**src/rtl/ys_poly_small_pkg.sv**
```systemverilog
// ys_poly_small shared definitions.
// Holds the default polynomial and RAM geometry, coefficient widths, the
// sequencer FSM state encoding, and the helpers that derive the beat count
// and the last-beat lane mask from the coefficient count.
package ys_poly_small_pkg;

    localparam int NTRU_N_DEF = 509;
    localparam int AW_DEF     = 7;
    localparam int DW_13      = 13;
    localparam int DW_PH      = 4 * DW_13;   // one RAM word: four coefficients

    typedef enum logic [1:0] {
        S_IDLE  = 2'd0,
        S_READ  = 2'd1,
        S_DRAIN = 2'd2,
        S_DONE  = 2'd3
    } state_t;

    // Eight coefficients per beat: two RAM words of four coefficients each.
    function automatic int beats_of(input int n);
        return (n + 7) / 8;
    endfunction

    // On the last beat, lane j carries coefficient 8*(beats-1)+j.
    // Only lanes below n hold real coefficients.
    function automatic logic [7:0] last_mask(input int n);
        int valid;
        valid = n - 8 * (beats_of(n) - 1);
        return 8'((1 << valid) - 1);
    endfunction

endpackage

```
**src/rtl/ys_poly_small_dly.sv**
```systemverilog
// ys_poly_small_dly: width x depth register shift line with synchronous clear.
// It aligns the read-side controls with the data that ram1 returns.
//   clk  : clock
//   clr  : synchronous clear; every stage is zeroed on the same edge
//   din  : value entering stage 0
//   dout : value leaving the last stage, DEPTH cycles after it entered
module ys_poly_small_dly #(
    parameter int W     = 1,
    parameter int DEPTH = 1
) (
    input  logic         clk,
    input  logic         clr,
    input  logic [W-1:0] din,
    output logic [W-1:0] dout
);

    logic [W-1:0] pipe [DEPTH];

    always_ff @(posedge clk) begin
        if (clr) begin
            for (int i = 0; i < DEPTH; i++) pipe[i] <= '0;
        end else begin
            pipe[0] <= din;
            for (int i = 1; i < DEPTH; i++) pipe[i] <= pipe[i-1];
        end
    end

    assign dout = pipe[DEPTH-1];

endmodule

```
**src/rtl/ys_poly_small_ctrl.sv**
```systemverilog
// ys_poly_small_ctrl: sequencer for the ys_poly_small execution datapaths.
// A pass streams the source polynomial out of ram1, two words per beat, with no
// bubbles between beats. It then replays the same addresses as ram2 writes
// RAM_RD_LAT cycles later, so each write lines up with its read data.
// Optional build macro YS_POLY_SMALL_PADMASK_EN: when it is defined, the last
// write beat masks the pad lanes, and ram2_web is dropped if every lane on
// port b is pad. When it is undefined, every write beat is unmasked.
// Ports:
//   clk, rst            : clock, synchronous active-high reset
//   start               : one-cycle start request; accepted only when idle
//   busy, done          : pass in progress / one-cycle completion pulse
//   ram1_ena            : ram1 read enable for both ports
//   ram1_addra/addrb    : even / odd ram1 word address of the current beat
//   ram2_wea/web        : ram2 write enables
//   ram2_addra/addrb    : ram2 write addresses
//   f_ctr               : 0 on the write beat carrying coefficient 0, else 1
//   pad_mask            : lane-valid mask of the current write beat (0 when idle)
//
// state   | meaning
// S_IDLE  | waiting for start
// S_READ  | issuing BEATS back-to-back ram1 reads
// S_DRAIN | waiting RAM_RD_LAT cycles for the last writes to retire
// S_DONE  | one-cycle done pulse
module ys_poly_small_ctrl
    import ys_poly_small_pkg::*;
#(
    parameter int NTRU_N     = NTRU_N_DEF,
    parameter int AW         = AW_DEF,
    parameter int RAM_RD_LAT = 1
) (
    input  logic          clk,
    input  logic          rst,
    input  logic          start,
    output logic          busy,
    output logic          done,
    output logic          ram1_ena,
    output logic [AW-1:0] ram1_addra,
    output logic [AW-1:0] ram1_addrb,
    output logic          ram2_wea,
    output logic          ram2_web,
    output logic [AW-1:0] ram2_addra,
    output logic [AW-1:0] ram2_addrb,
    output logic          f_ctr,
    output logic [7:0]    pad_mask
);

    localparam int BEATS = beats_of(NTRU_N);
    localparam logic [AW-1:0] BEATS_M1 = AW'(BEATS - 1);
    localparam logic [AW-1:0] LAT_M1   = AW'(RAM_RD_LAT - 1);
    localparam int PW = 3 + 8 + 2 * AW;

    if (2 * BEATS > (1 << AW)) begin : g_aw_too_small
        $fatal(1, "ys_poly_small_ctrl: AW too narrow for 2*BEATS word addresses");
    end
    if (RAM_RD_LAT < 1 || RAM_RD_LAT > 3) begin : g_lat_range
        $fatal(1, "ys_poly_small_ctrl: RAM_RD_LAT must be 1..3");
    end

    state_t        state;
    logic [AW-1:0] cnt;      // READ: beats still to issue; DRAIN: cycles still to wait

    always_ff @(posedge clk) begin
        if (rst) begin
            state      <= S_IDLE;
            cnt        <= '0;
            busy       <= 1'b0;
            done       <= 1'b0;
            ram1_ena   <= 1'b0;
            ram1_addra <= '0;
            ram1_addrb <= '0;
        end else begin
            done <= 1'b0;
            case (state)
                S_IDLE: begin
                    if (start) begin
                        state      <= S_READ;
                        cnt        <= BEATS_M1;
                        busy       <= 1'b1;
                        ram1_ena   <= 1'b1;
                        ram1_addra <= '0;
                        ram1_addrb <= AW'(1);
                    end
                end
                S_READ: begin
                    if (cnt == '0) begin
                        state      <= S_DRAIN;
                        cnt        <= LAT_M1;
                        ram1_ena   <= 1'b0;
                        ram1_addra <= '0;
                        ram1_addrb <= '0;
                    end else begin
                        cnt        <= cnt - AW'(1);
                        ram1_addra <= ram1_addra + AW'(2);
                        ram1_addrb <= ram1_addrb + AW'(2);
                    end
                end
                S_DRAIN: begin
                    if (cnt == '0) begin
                        state <= S_DONE;
                        busy  <= 1'b0;
                        done  <= 1'b1;
                    end else begin
                        cnt <= cnt - AW'(1);
                    end
                end
                S_DONE: state <= S_IDLE;
                default: state <= S_IDLE;
            endcase
        end
    end

    // The write-side controls are formed on the read side and then delayed.
    // Every ram2 output is therefore a plain register output of the delay line.
    logic          f_rd;
    logic          web_rd;
    logic [7:0]    mask_rd;
    logic [PW-1:0] pipe_out;

    assign f_rd = ram1_ena & (ram1_addra != '0);

`ifdef YS_POLY_SMALL_PADMASK_EN
    localparam logic [AW-1:0] LAST_ADDR = AW'(2 * (BEATS - 1));
    localparam logic [7:0]    LAST_MASK = last_mask(NTRU_N);
    logic rd_last;
    assign rd_last = ram1_ena & (ram1_addra == LAST_ADDR);
    assign mask_rd = !ram1_ena ? 8'h00 : (rd_last ? LAST_MASK : 8'hFF);
    assign web_rd  = ram1_ena & ~(rd_last & (LAST_MASK[7:4] == 4'h0));
`else
    assign mask_rd = ram1_ena ? 8'hFF : 8'h00;
    assign web_rd  = ram1_ena;
`endif

    ys_poly_small_dly #(
        .W     (PW),
        .DEPTH (RAM_RD_LAT)
    ) u_dly (
        .clk  (clk),
        .clr  (rst),
        .din  ({ram1_ena, web_rd, f_rd, mask_rd, ram1_addra, ram1_addrb}),
        .dout (pipe_out)
    );

    assign {ram2_wea, ram2_web, f_ctr, pad_mask, ram2_addra, ram2_addrb} = pipe_out;

endmodule

```
**config.mk**
```make
export PLATFORM = asap7
export DESIGN_NAME = ys_poly_small_ctrl
export DESIGN_NICKNAME = d
export VERILOG_FILES = /design/src/rtl/ys_poly_small_pkg.sv /design/src/rtl/ys_poly_small_dly.sv /design/src/rtl/ys_poly_small_ctrl.sv
export SDC_FILE = /design/constraint.sdc
export NUM_CORES = 1
export LEC_CHECK = 0
export BUFFER_PORTS_ARGS = -buffer_cell BUFx2_ASAP7_75t_R
export CAP_MARGIN = 20
export CORE_MARGIN = 1.2
export CORE_UTILIZATION = 39
export CORNER = TC
export DETAILED_ROUTE_END_ITERATION = 8
export GPL_TIMING_DRIVEN = 1
export PLACE_DENSITY_LB_ADDON = 0.15
export SKIP_CTS_REPAIR_TIMING = 1
export SYNTH_ARGS = -nofsm -noshare
export SYNTH_HDL_FRONTEND = slang
export SYNTH_HIERARCHICAL = 1
export SYNTH_MINIMUM_KEEP_SIZE = 0
export SYNTH_SLANG_ARGS = --single-unit
```
**constraint.sdc**
```tcl
# times in ps, capacitances in fF
create_clock -name clk -period 720 [get_ports clk]
set_clock_uncertainty 10 [all_clocks]
set_input_delay 108 -clock clk [delete_from_list [all_inputs] [get_ports clk]]
set_output_delay 108 -clock clk [all_outputs]
set_load 2 [all_outputs]
```
## Word level (Yosys, flattened, before mapping)

Memories as Yosys holds them, arrays and structs flattened.
Index checks and enable logic that the tools add are counted.

- Flip-flop bits (word level): 26
- Word-level logic and storage cells: 58
- RAM bits: 25
- Memories: 1
- Input bits: 3
- Output and inout port bits: 42

- Bitwise gates (word level): 2
- Add/subtract/negate cells: 3
- Reduce and logical (&&, ||, !) cells: 13
- Equal/unequal tests: 7
- Mux-type cells: 25

Memory list:

| memory | depth | width | rd ports | clocked after memory_dff | wr ports | RTL line | source |
|---|---|---|---|---|---|---|---|
| u_dly.pipe | 1 | 25 | 1 | 0 | 1 | ys_poly_small_dly.sv:17 | `logic [W-1:0] pipe [DEPTH];` |

Operators with widths:

| operator | count |
|---|---|
| two-way mux 7 bit | 7 |
| one-hot mux 7 bit (2 select lines) | 2 |
| two-way mux 25 bit | 1 |
| OR reduction 25 bit | 1 |
| one-hot mux 7 bit (3 select lines) | 1 |
| adder 7 x 2 -> 7 bit, second input constant | 2 |
| AND reduction 3 bit | 4 |
| two-way mux 8 bit | 1 |
| != test 2 bit, second input constant | 4 |
| one-hot mux 2 bit (4 select lines) | 1 |
| zero test 7 bit | 1 |
| two-way mux 1 bit | 7 |
| nonzero test 7 bit | 1 |
| subtractor 7 x 1 -> 7 bit, second input constant | 1 |
| two-way mux 2 bit | 3 |
| == test 2 bit, second input constant | 2 |
| one-hot mux 1 bit (2 select lines) | 2 |
| nonzero test 2 bit | 2 |
| nonzero test 3 bit | 1 |
| == test 2 x 1 -> 1 bit, second input constant | 1 |
| zero test 2 bit | 1 |
| AND reduction 2 bit | 1 |
| OR reduction 2 bit | 1 |
| AND 1 bit | 1 |
| NOT 1 bit | 1 |

## Longest topological paths before layout

Gate-level depths: netlist of run 1.

- Word-level depth: 3
- Depth in mapped cells: 6
- Mapped depth without buffers: 4

## Hierarchy

The synthesis of run 1 kept the hierarchy.

By module, submodules not included:

| module | instances | area each (um2) | cells each | sequential area each (um2) |
|---|---|---|---|---|
| ys_poly_small_ctrl | 1 | 19.814 | 156 | 6.998 |
| ys_poly_small_dly | 1 | 12.349 | 78 | 7.290 |

## Worst setup path after synthesis of run 1

OpenSTA, ideal clock, no wires.

- Kind: reg2out
- From: register ram1_addrb[0]
- To: output ram1_addrb[0]
- Buffers on the path: 1
- Cell stages (with the launch flop): 3
- Arrival: 153.3 ps
- Data required time: 602.0 ps
- Setup slack: 448.7 ps
- Cells stage by stage: DFFHQNx1 INVx1 BUFx2

RTL lines:

| element | RTL line | source |
|---|---|---|
| from (decl) | ys_poly_small_ctrl.sv:38 | `output logic [AW-1:0] ram1_addrb,` |
| from (signal assigned) | ys_poly_small_ctrl.sv:94 | `ram1_addrb <= ram1_addrb + AW'(2);` |

No word-level cell between the ends.

## Final worst setup path of run 1

- From: register ram1_addrb[0]
- To: output ram1_addrb[0]

No word-level cell between the ends.

==> impl_metrics.toml, run 1 <==
[layout]
regArea_um2 = 14.3
drive_gt1_share_pct = 38.8
fin_cells = 342
multiInputGateArea_um2 = 14.1
n_antenna_cell = 0
layout.nets = 278
areaGrowthSynthToFinish_pct = 14.8
fillCellCount = 431

[setup_path]
crit_type = "flip-flop to primary output"
worstPathMaxFanout = 14
arrival_ps = 225
crit_start = "ram1_addrb[0]"
end_kind = "primary output"
start_kind = "flip-flop"
rr_startpoint = "cnt[0]"
required_ps = 602

[sta]
setup_tns_ps = 0
period_minus_slack_ps = 343
finalHoldViolations = 0
slew_viol_final = 0
max_freq_mhz = 2920
slew-limit-headroom_pct = 61.8
rsz0062_at_grt = "false"
fin_crit_sh_pct = 47.6
worst_pin_slew_ps = 122
setup_viol = 0

[route]
vias = 1873
m3WireLength_um = 215
drtAntennaViolNets = 0
first_pass_iters = 2
post_drt_wl_per_cell_um = 1.42
drtIter0Drc = 61
m4RoutedLength_um = 25
wl_m2_um = 221
drc = 0
totalWireLength_um = 486
viasPerCell = 5.48

[clock_network]
root_buffer = "BUFx2"
clock_sinks = 49
clk_path_buf_depth = 2
cts_tree = "done"
cts_htree_levels = 2
cts_buffers = 5
clk_pin_slew_ps = 45
clk_latency_ps = 58

[synthesis]
yosysSeqAreaShare_pct = 44.4
synth_top_cell_area_share_pct = 44.4
syn_avg_cell_area_um2 = 0.137
synth_compound_area_share_pct = 18.3
synthXorXnorAreaFrac_pct = 1.99
ys_types = 29
yosys.area_share.adder_pct = 0
synth_comb_area_leader = "simple AND/OR/NAND/NOR gates"
synth_simple_gate_area_share_pct = 23.5
syn-cell-area_um2 = 32.2
netlist_top_cells_area = "DFFHQNx1 (44%), AND2x4 (9.5%), INVx1 (7.2%)"
synth_top_cell_by_area = "DFFHQNx1"
ys_ff_latch = 49
syn_inst = 234
ys_warn_count = 33

[placed_design]
numPortBuffers = 43
hpwl_um = 379
dp.cells = 334
gp_congestion = 0.511

[pwr]
ir_worst_vdd_uv = 1630
p_total_uw = 204
power.density_mw_per_mm2 = 5530
p_leak_nw = 33.9

[die]
start_util_pct = 40.0
core_um2 = 80.4
die_w_um = 11.5
die_y_um = 11.5
dieArea_um2 = 132
rows = 33
io-pin-count = 45

[flow_run]
drv_cap = 0

[global_route]
grt_max_degree = 26
overflow = 0
grt_pass1_vias = 1687
grt_use_total_pct = 4.42
grt_pass1_wl_um = 771

[outcome]
status = "completed"

[worst_hold_path]
hold_class = "flip-flop to flip-flop"
min-delay-start = "ram1_addra[1]"
## Yosys cell counts
cell      count
AND2x4       21
INVx1        53
AO31x2        1
AND2x2       13
AOI21x1       2
TIELOx1       1
BUFx3         1
OA31x2        1
AND3x1        9
BUFx12f       2
BUFx2         4
OA21x2        5
XNOR2x2       4
OR3x1         4
AND3x4        1
NOR2x1        5
OAI21x1       3
AOI221x1      6
AO21x1       15
BUFx6f        3
DFFHQNx1     49
OR2x2         3
OA211x2       6
NAND2x1      10
OR5x1         2
AO32x1        2
AND4x1        2
INVx4         1
AOI211x1      5
## kinds of logic after synthesis
kind of cell / Yosys count
flops: 49
simple gates: 70
other cells: 1
xor+xnor: 4
buf+inv: 64
compound gates: 46
## worst paths after layout
kind              endpoint  cells past startpoint  slack [ps]
min reg2reg  ram1_addra[1]                      1          50
min          ram1_addra[1]                      1          50
max          ram1_addrb[0]                      2         377
max reg2reg  ram1_addra[2]                      4         396
## layout by cell type (no fill, tap or decap), types with 3 or more instances in the layout
master / instances
OR2x2: 3
OA21x2: 5
AND3x1: 9
INVx1: 53
AOI221x1: 6
OAI21x1: 3
XNOR2x2: 4
AO21x1: 15
DFFHQNx1: 49
OR3x1: 4
NOR2x1: 5
AND2x4: 21
AND2x2: 13
OA211x2: 6
NAND2x1: 10
AOI211x1: 5
BUFx2: 48
## cell type report
cell class	count	area share, %
Sequential cell	49	38.7
Tie cell	2	0.237
Clock inverter	1	0.197
Inverter	54	6.52
Clock buffer	7	2.49
Tap cell	66	5.21
Multi-Input combinational cell	120	38.2
Timing Repair Buffer	43	8.49
## routing by layer
layer	GRT usage, %	vias to the layer above	part of all wire (%)
M6	0	0	0
M2	10.3	966	45
M7	0	-	0
M4	1.65	26	5.1
M5	1.70	0	4.7
M3	7.97	66	44
M1	-	815	-
## state kept, by name, summed over array words and instances (netlist names)
signal	count
ram1_addra	6
ram1_addrb	7
u_dly/pipe	25
state	2
cnt	7
busy	1
done	1
## where the power goes
| part | total [mW] | internal [mW] | leakage, nW | switching [mW] |
|---|---|---|---|---|
| clock | 0.0503 | 0.0240 | 1.27 | 0.0263 |
| combinational | 0.0550 | 0.0257 | 21.7 | 0.0293 |
| sequential | 0.0989 | 0.0916 | 10.9 | 0.00731 |
## metrics by stage
stage	worst slack, ps	util [%]	hold slack [ps]	instance area (um2)
after floorplan	449	-	49.1	32.2
after global placement	401	44.7	51.6	35.9
after detailed placement	397	44.7	52.1	35.9
after CTS	374	45.9	51.2	36.9
after global routing	365	45.9	53.7	36.9
final	377	45.9	50.5	36.9
## critical path, stage by stage, from the launching register on
cell	delay [ps]
DFFHQNx1	64
INVx1	62
BUFx2	42
Note: power is estimated with default switching activity, not from simulation.
==> run 2: changes to the inputs <==
- clock period: 720 -> 310 ps (I/O delays scaled with it)
==> impl_metrics.toml, run 2 (synthesis results as in run 1) <==
[route]
post_drt_wl_per_cell_um = 1.51
first_pass_iters = 3
drc = 0
drtAntennaViolNets = 0
vias = 1967
totalWireLength_um = 533
viasPerCell = 5.59
drtIter0Drc = 37

[layout]
drive_gt1_share_pct = 40.9
final_common_cell = "INVx1"
n_antenna_cell = 0
fillCellCount = 433
largest_register_ffs = 25
largest_register = "u_dly/pipe"
layout.nets = 288
final_cell_mix = "INVx1 (53), DFFHQNx1 (49), BUFx2 (48)"
reg_top3 = "u_dly/pipe: 25 flops, cnt: 7 flops, ram1_addrb: 7 flops"
fin_util_pct = 47.0
areaGrowthSynthToFinish_pct = 17.5

[sta]
slew_viol_final = 0
setup_tns_ps = 0
fin_crit_sh_pct = 87.1
worst_pin_slew_ps = 98.8
layout_setup_ws_ps = 40.0
setup_viol = 0
rsz0062_at_grt = "false"
period_minus_slack_ps = 270
max_freq_mhz = 3700
slew-limit-headroom_pct = 69.1
finalHoldViolations = 0

[placed_design]
hpwl_um = 413
numPortBuffers = 43
gp_congestion = 0.517
dp_slack_ps = 41.7

[clock_network]
clk_latency_ps = 58
cts_htree_levels = 2
cts_buffers = 5
clk_path_buf_depth = 2
clock_sinks = 49
cts_tree = "done"
root_buffer = "BUFx2"
clk_pin_slew_ps = 46

[die]
die_y_um = 11.5
rows = 33
die_w_um = 11.5
core_um2 = 80.4
dieArea_um2 = 132
io-pin-count = 45
start_util_pct = 40.0

[setup_path]
crit_slowest_cell = "DFFHQNx1"
worstPathMaxFanout = 10
start_kind = "flip-flop"
crit_type = "flip-flop to flip-flop"
crit_chain = "AND4x1 > AND2x4 > AOI221x1 > OA211x2"
required_ps = 360
slowest_delay_ps = 77
end_kind = "flip-flop"
r2r_slack_ps = 40
arrival_ps = 320

[global_route]
grt_pass1_wl_um = 882
overflow = 0
grt_max_degree = 26
grt_pass1_vias = 1836
grt_use_total_pct = 5.11

[pwr]
p_leak_nw = 35.2
p_total_uw = 486
power.density_mw_per_mm2 = 12900
ir_worst_vdd_uv = 3110

[flow_run]
drv_cap = 0

[outcome]
status = "completed"

[worst_hold_path]
hold_class = "primary input to flip-flop"
[run 2: cell types whose count changed in the layout (fill, tap and decap cells not counted), sizes merged]
cell,delta
BUF,+10
[run 2: cell type report]
type	count	area (um2)	share of cell area, %
multi-input combinational	120	14.1	37.3
tie	2	0.0875	0.231
tap	66	1.92	5.09
sequential	49	14.3	37.8
clock inverter	1	0.0729	0.193
timing repair buffer	53	4.01	10.6
clock buffer	7	0.919	2.43
inverter	54	2.41	6.37
[run 2: path summary, 6_finish.rpt]
check | start | endpoint | cells past startpoint
min | rst | state[1] | 3
max | cnt[0] | ram1_addra[2] | 4
max reg2reg | cnt[0] | ram1_addra[2] | 4
min reg2reg | ram1_addra[1] | ram1_addra[1] | 1
[run 2: per-stage QoR]
step	std cells	area (um2)	hold WS, ps
floorplan	235	32.2	49.1
global placement	344	36.8	51.4
detailed placement	344	36.8	52.0
CTS	352	37.8	15.1
global route	352	37.8	13.6
finish	352	37.8	14.6
[run 2: power by group]
group	internal [mW]	switching [mW]	total (mW)
sequential	0.213	0.0135	0.226
combinational	0.0672	0.0749	0.142
clock	0.0557	0.0624	0.118
total	0.336	0.151	0.486
[run 2: per-layer routing]
layer  global-route usage [%]  wire length (um)
M2                       11.0               217
M7                          0                 0
M4                       1.86                39
M3                       10.1               252
M5                       1.91                24
M6                          0                 0
[run 2: worst max-delay path, delay by kind of cell (launching register included)]
family             cells  cell delay (ps)
AOI/OAI and AO/OA      2              116
DFF                    1               77
and+or+nand+nor        2               68
==> run 3: changes to the inputs <==
- clock period: 310 -> 220 ps (I/O delays scaled with it)
==> impl_metrics.toml, run 3 (synthesis results as in run 1) <==
[global_route]
grt_pass1_wl_um = 870
grt_max_degree = 26
grt_pass1_vias = 1888
overflow = 0
grt_use_total_pct = 5.08

[route]
drc = 0
totalWireLength_um = 559
drtIter0Drc = 38
first_pass_iters = 2
viasPerCell = 5.50
drtAntennaViolNets = 0
vias = 2177
post_drt_wl_per_cell_um = 1.41

[layout]
fillCellCount = 430
largest_register_ffs = 25
regArea_um2 = 14.3
areaGrowthSynthToFinish_pct = 31.7
multiInputGateArea_um2 = 14.3
drive_gt1_share_pct = 51.8
fin_cells = 396
reg_top3 = "u_dly/pipe: 25 flops, cnt: 7 flops, ram1_addrb: 7 flops"
largest_register = "u_dly/pipe"
n_antenna_cell = 0
final_cell_mix = "DFFHQNx1 (49), BUFx3 (49), INVx1 (45)"
layout.nets = 333
fin_util_pct = 52.7
stdcell_area_um2 = 42.4

[die]
dieArea_um2 = 132
core_um2 = 80.4
die_w_um = 11.5
rows = 33
start_util_pct = 40.0
io-pin-count = 45
die_y_um = 11.5

[clock_network]
cts_htree_levels = 2
clk_pin_slew_ps = 45
clk_latency_ps = 57
clk_path_buf_depth = 2
clock_sinks = 49
cts_tree = "done"
cts_buffers = 5
root_buffer = "BUFx2"

[placed_design]
gp_congestion = 0.518
dp_slack_ps = -11.9
place_area_um2 = 39.1
hpwl_um = 427
numPortBuffers = 43
dp.cells = 369

[setup_path]
rr_worst_depth = 6
required_ps = 251
rr_endpoint = "cnt[5]"
crit_type = "flip-flop to flip-flop"
end_kind = "flip-flop"
start_kind = "flip-flop"
r2r_slack_ps = -16
worstPathMaxFanout = 4
rr_startpoint = "cnt[6]"
arrival_ps = 268

[sta]
finalHoldViolations = 0
worst_pin_slew_ps = 76.4
setup_viol = 22
slew_viol_final = 0
layout_setup_ws_ps = -16.5
setup_tns_ps = -197
fin_crit_sh_pct = 107
rsz0062_at_grt = "true"
slew-limit-headroom_pct = 76.1
max_freq_mhz = 4230
fin_hold_ws_ps = 11.2
period_minus_slack_ps = 236

[flow_run]
drv_cap = 0

[worst_hold_path]
hold_class = "primary input to flip-flop"
min-delay-start = "rst"
hold_depth = 4
holdPathEnd = "ram1_addra[1]"

[pwr]
p_total_uw = 715
power.density_mw_per_mm2 = 16900
ir_worst_vdd_uv = 4420
p_leak_nw = 43.8

[outcome]
status = "complete, but fails checks"
violations = "setup timing"
## run 3: worst max-delay path by stage
stage / startpoint / end
4_1_cts: ram1_addrb[0] / ram1_ena
6_report: cnt[6] / cnt[5]
5_1_grt: cnt[6] / cnt[2]
2_1_floorplan: cnt[0] / ram1_addra[2]
3_3_place_gp: cnt[3] / cnt[6]
3_5_place_dp: cnt[6] / cnt[5]
## run 3: where the power goes
part | leakage, nW | switching (mW) | total [mW] | internal [mW]
Combinational | 32.2 | 0.126 | 0.275 | 0.149
Sequential | 10.9 | 0.0132 | 0.313 | 0.300
Clock | 0.725 | 0.0828 | 0.127 | 0.0444
Total | 43.8 | 0.222 | 0.715 | 0.493
## run 3: cell type report
cell class,instances,share of cell area [%]
clock inverter,1,0.172
multi-input combinational,120,33.7
clock buffer,6,1.34
sequential,49,33.7
inverter,54,6.09
tie,2,0.206
tap,66,4.54
timing repair buffer,98,20.3
## run 3: layer usage
layer / track usage, % / wire length [um] / up-vias
M7: 0 / 0 / -
M6: 0 / 0 / 0
M5: 1.88 / 20 / 0
M4: 1.77 / 31 / 28
M3: 9.98 / 275 / 99
M2: 11.1 / 232 / 1126
M1: - / - / 924
## run 3: critical path, cell delays in order (launching register included)
cell and delay [ps]:
DFFHQNx1 72, AND3x4 39, BUFx6f 18, AOI211x1 20, BUFx3 27, NOR2x2 16
AOI221x1 17
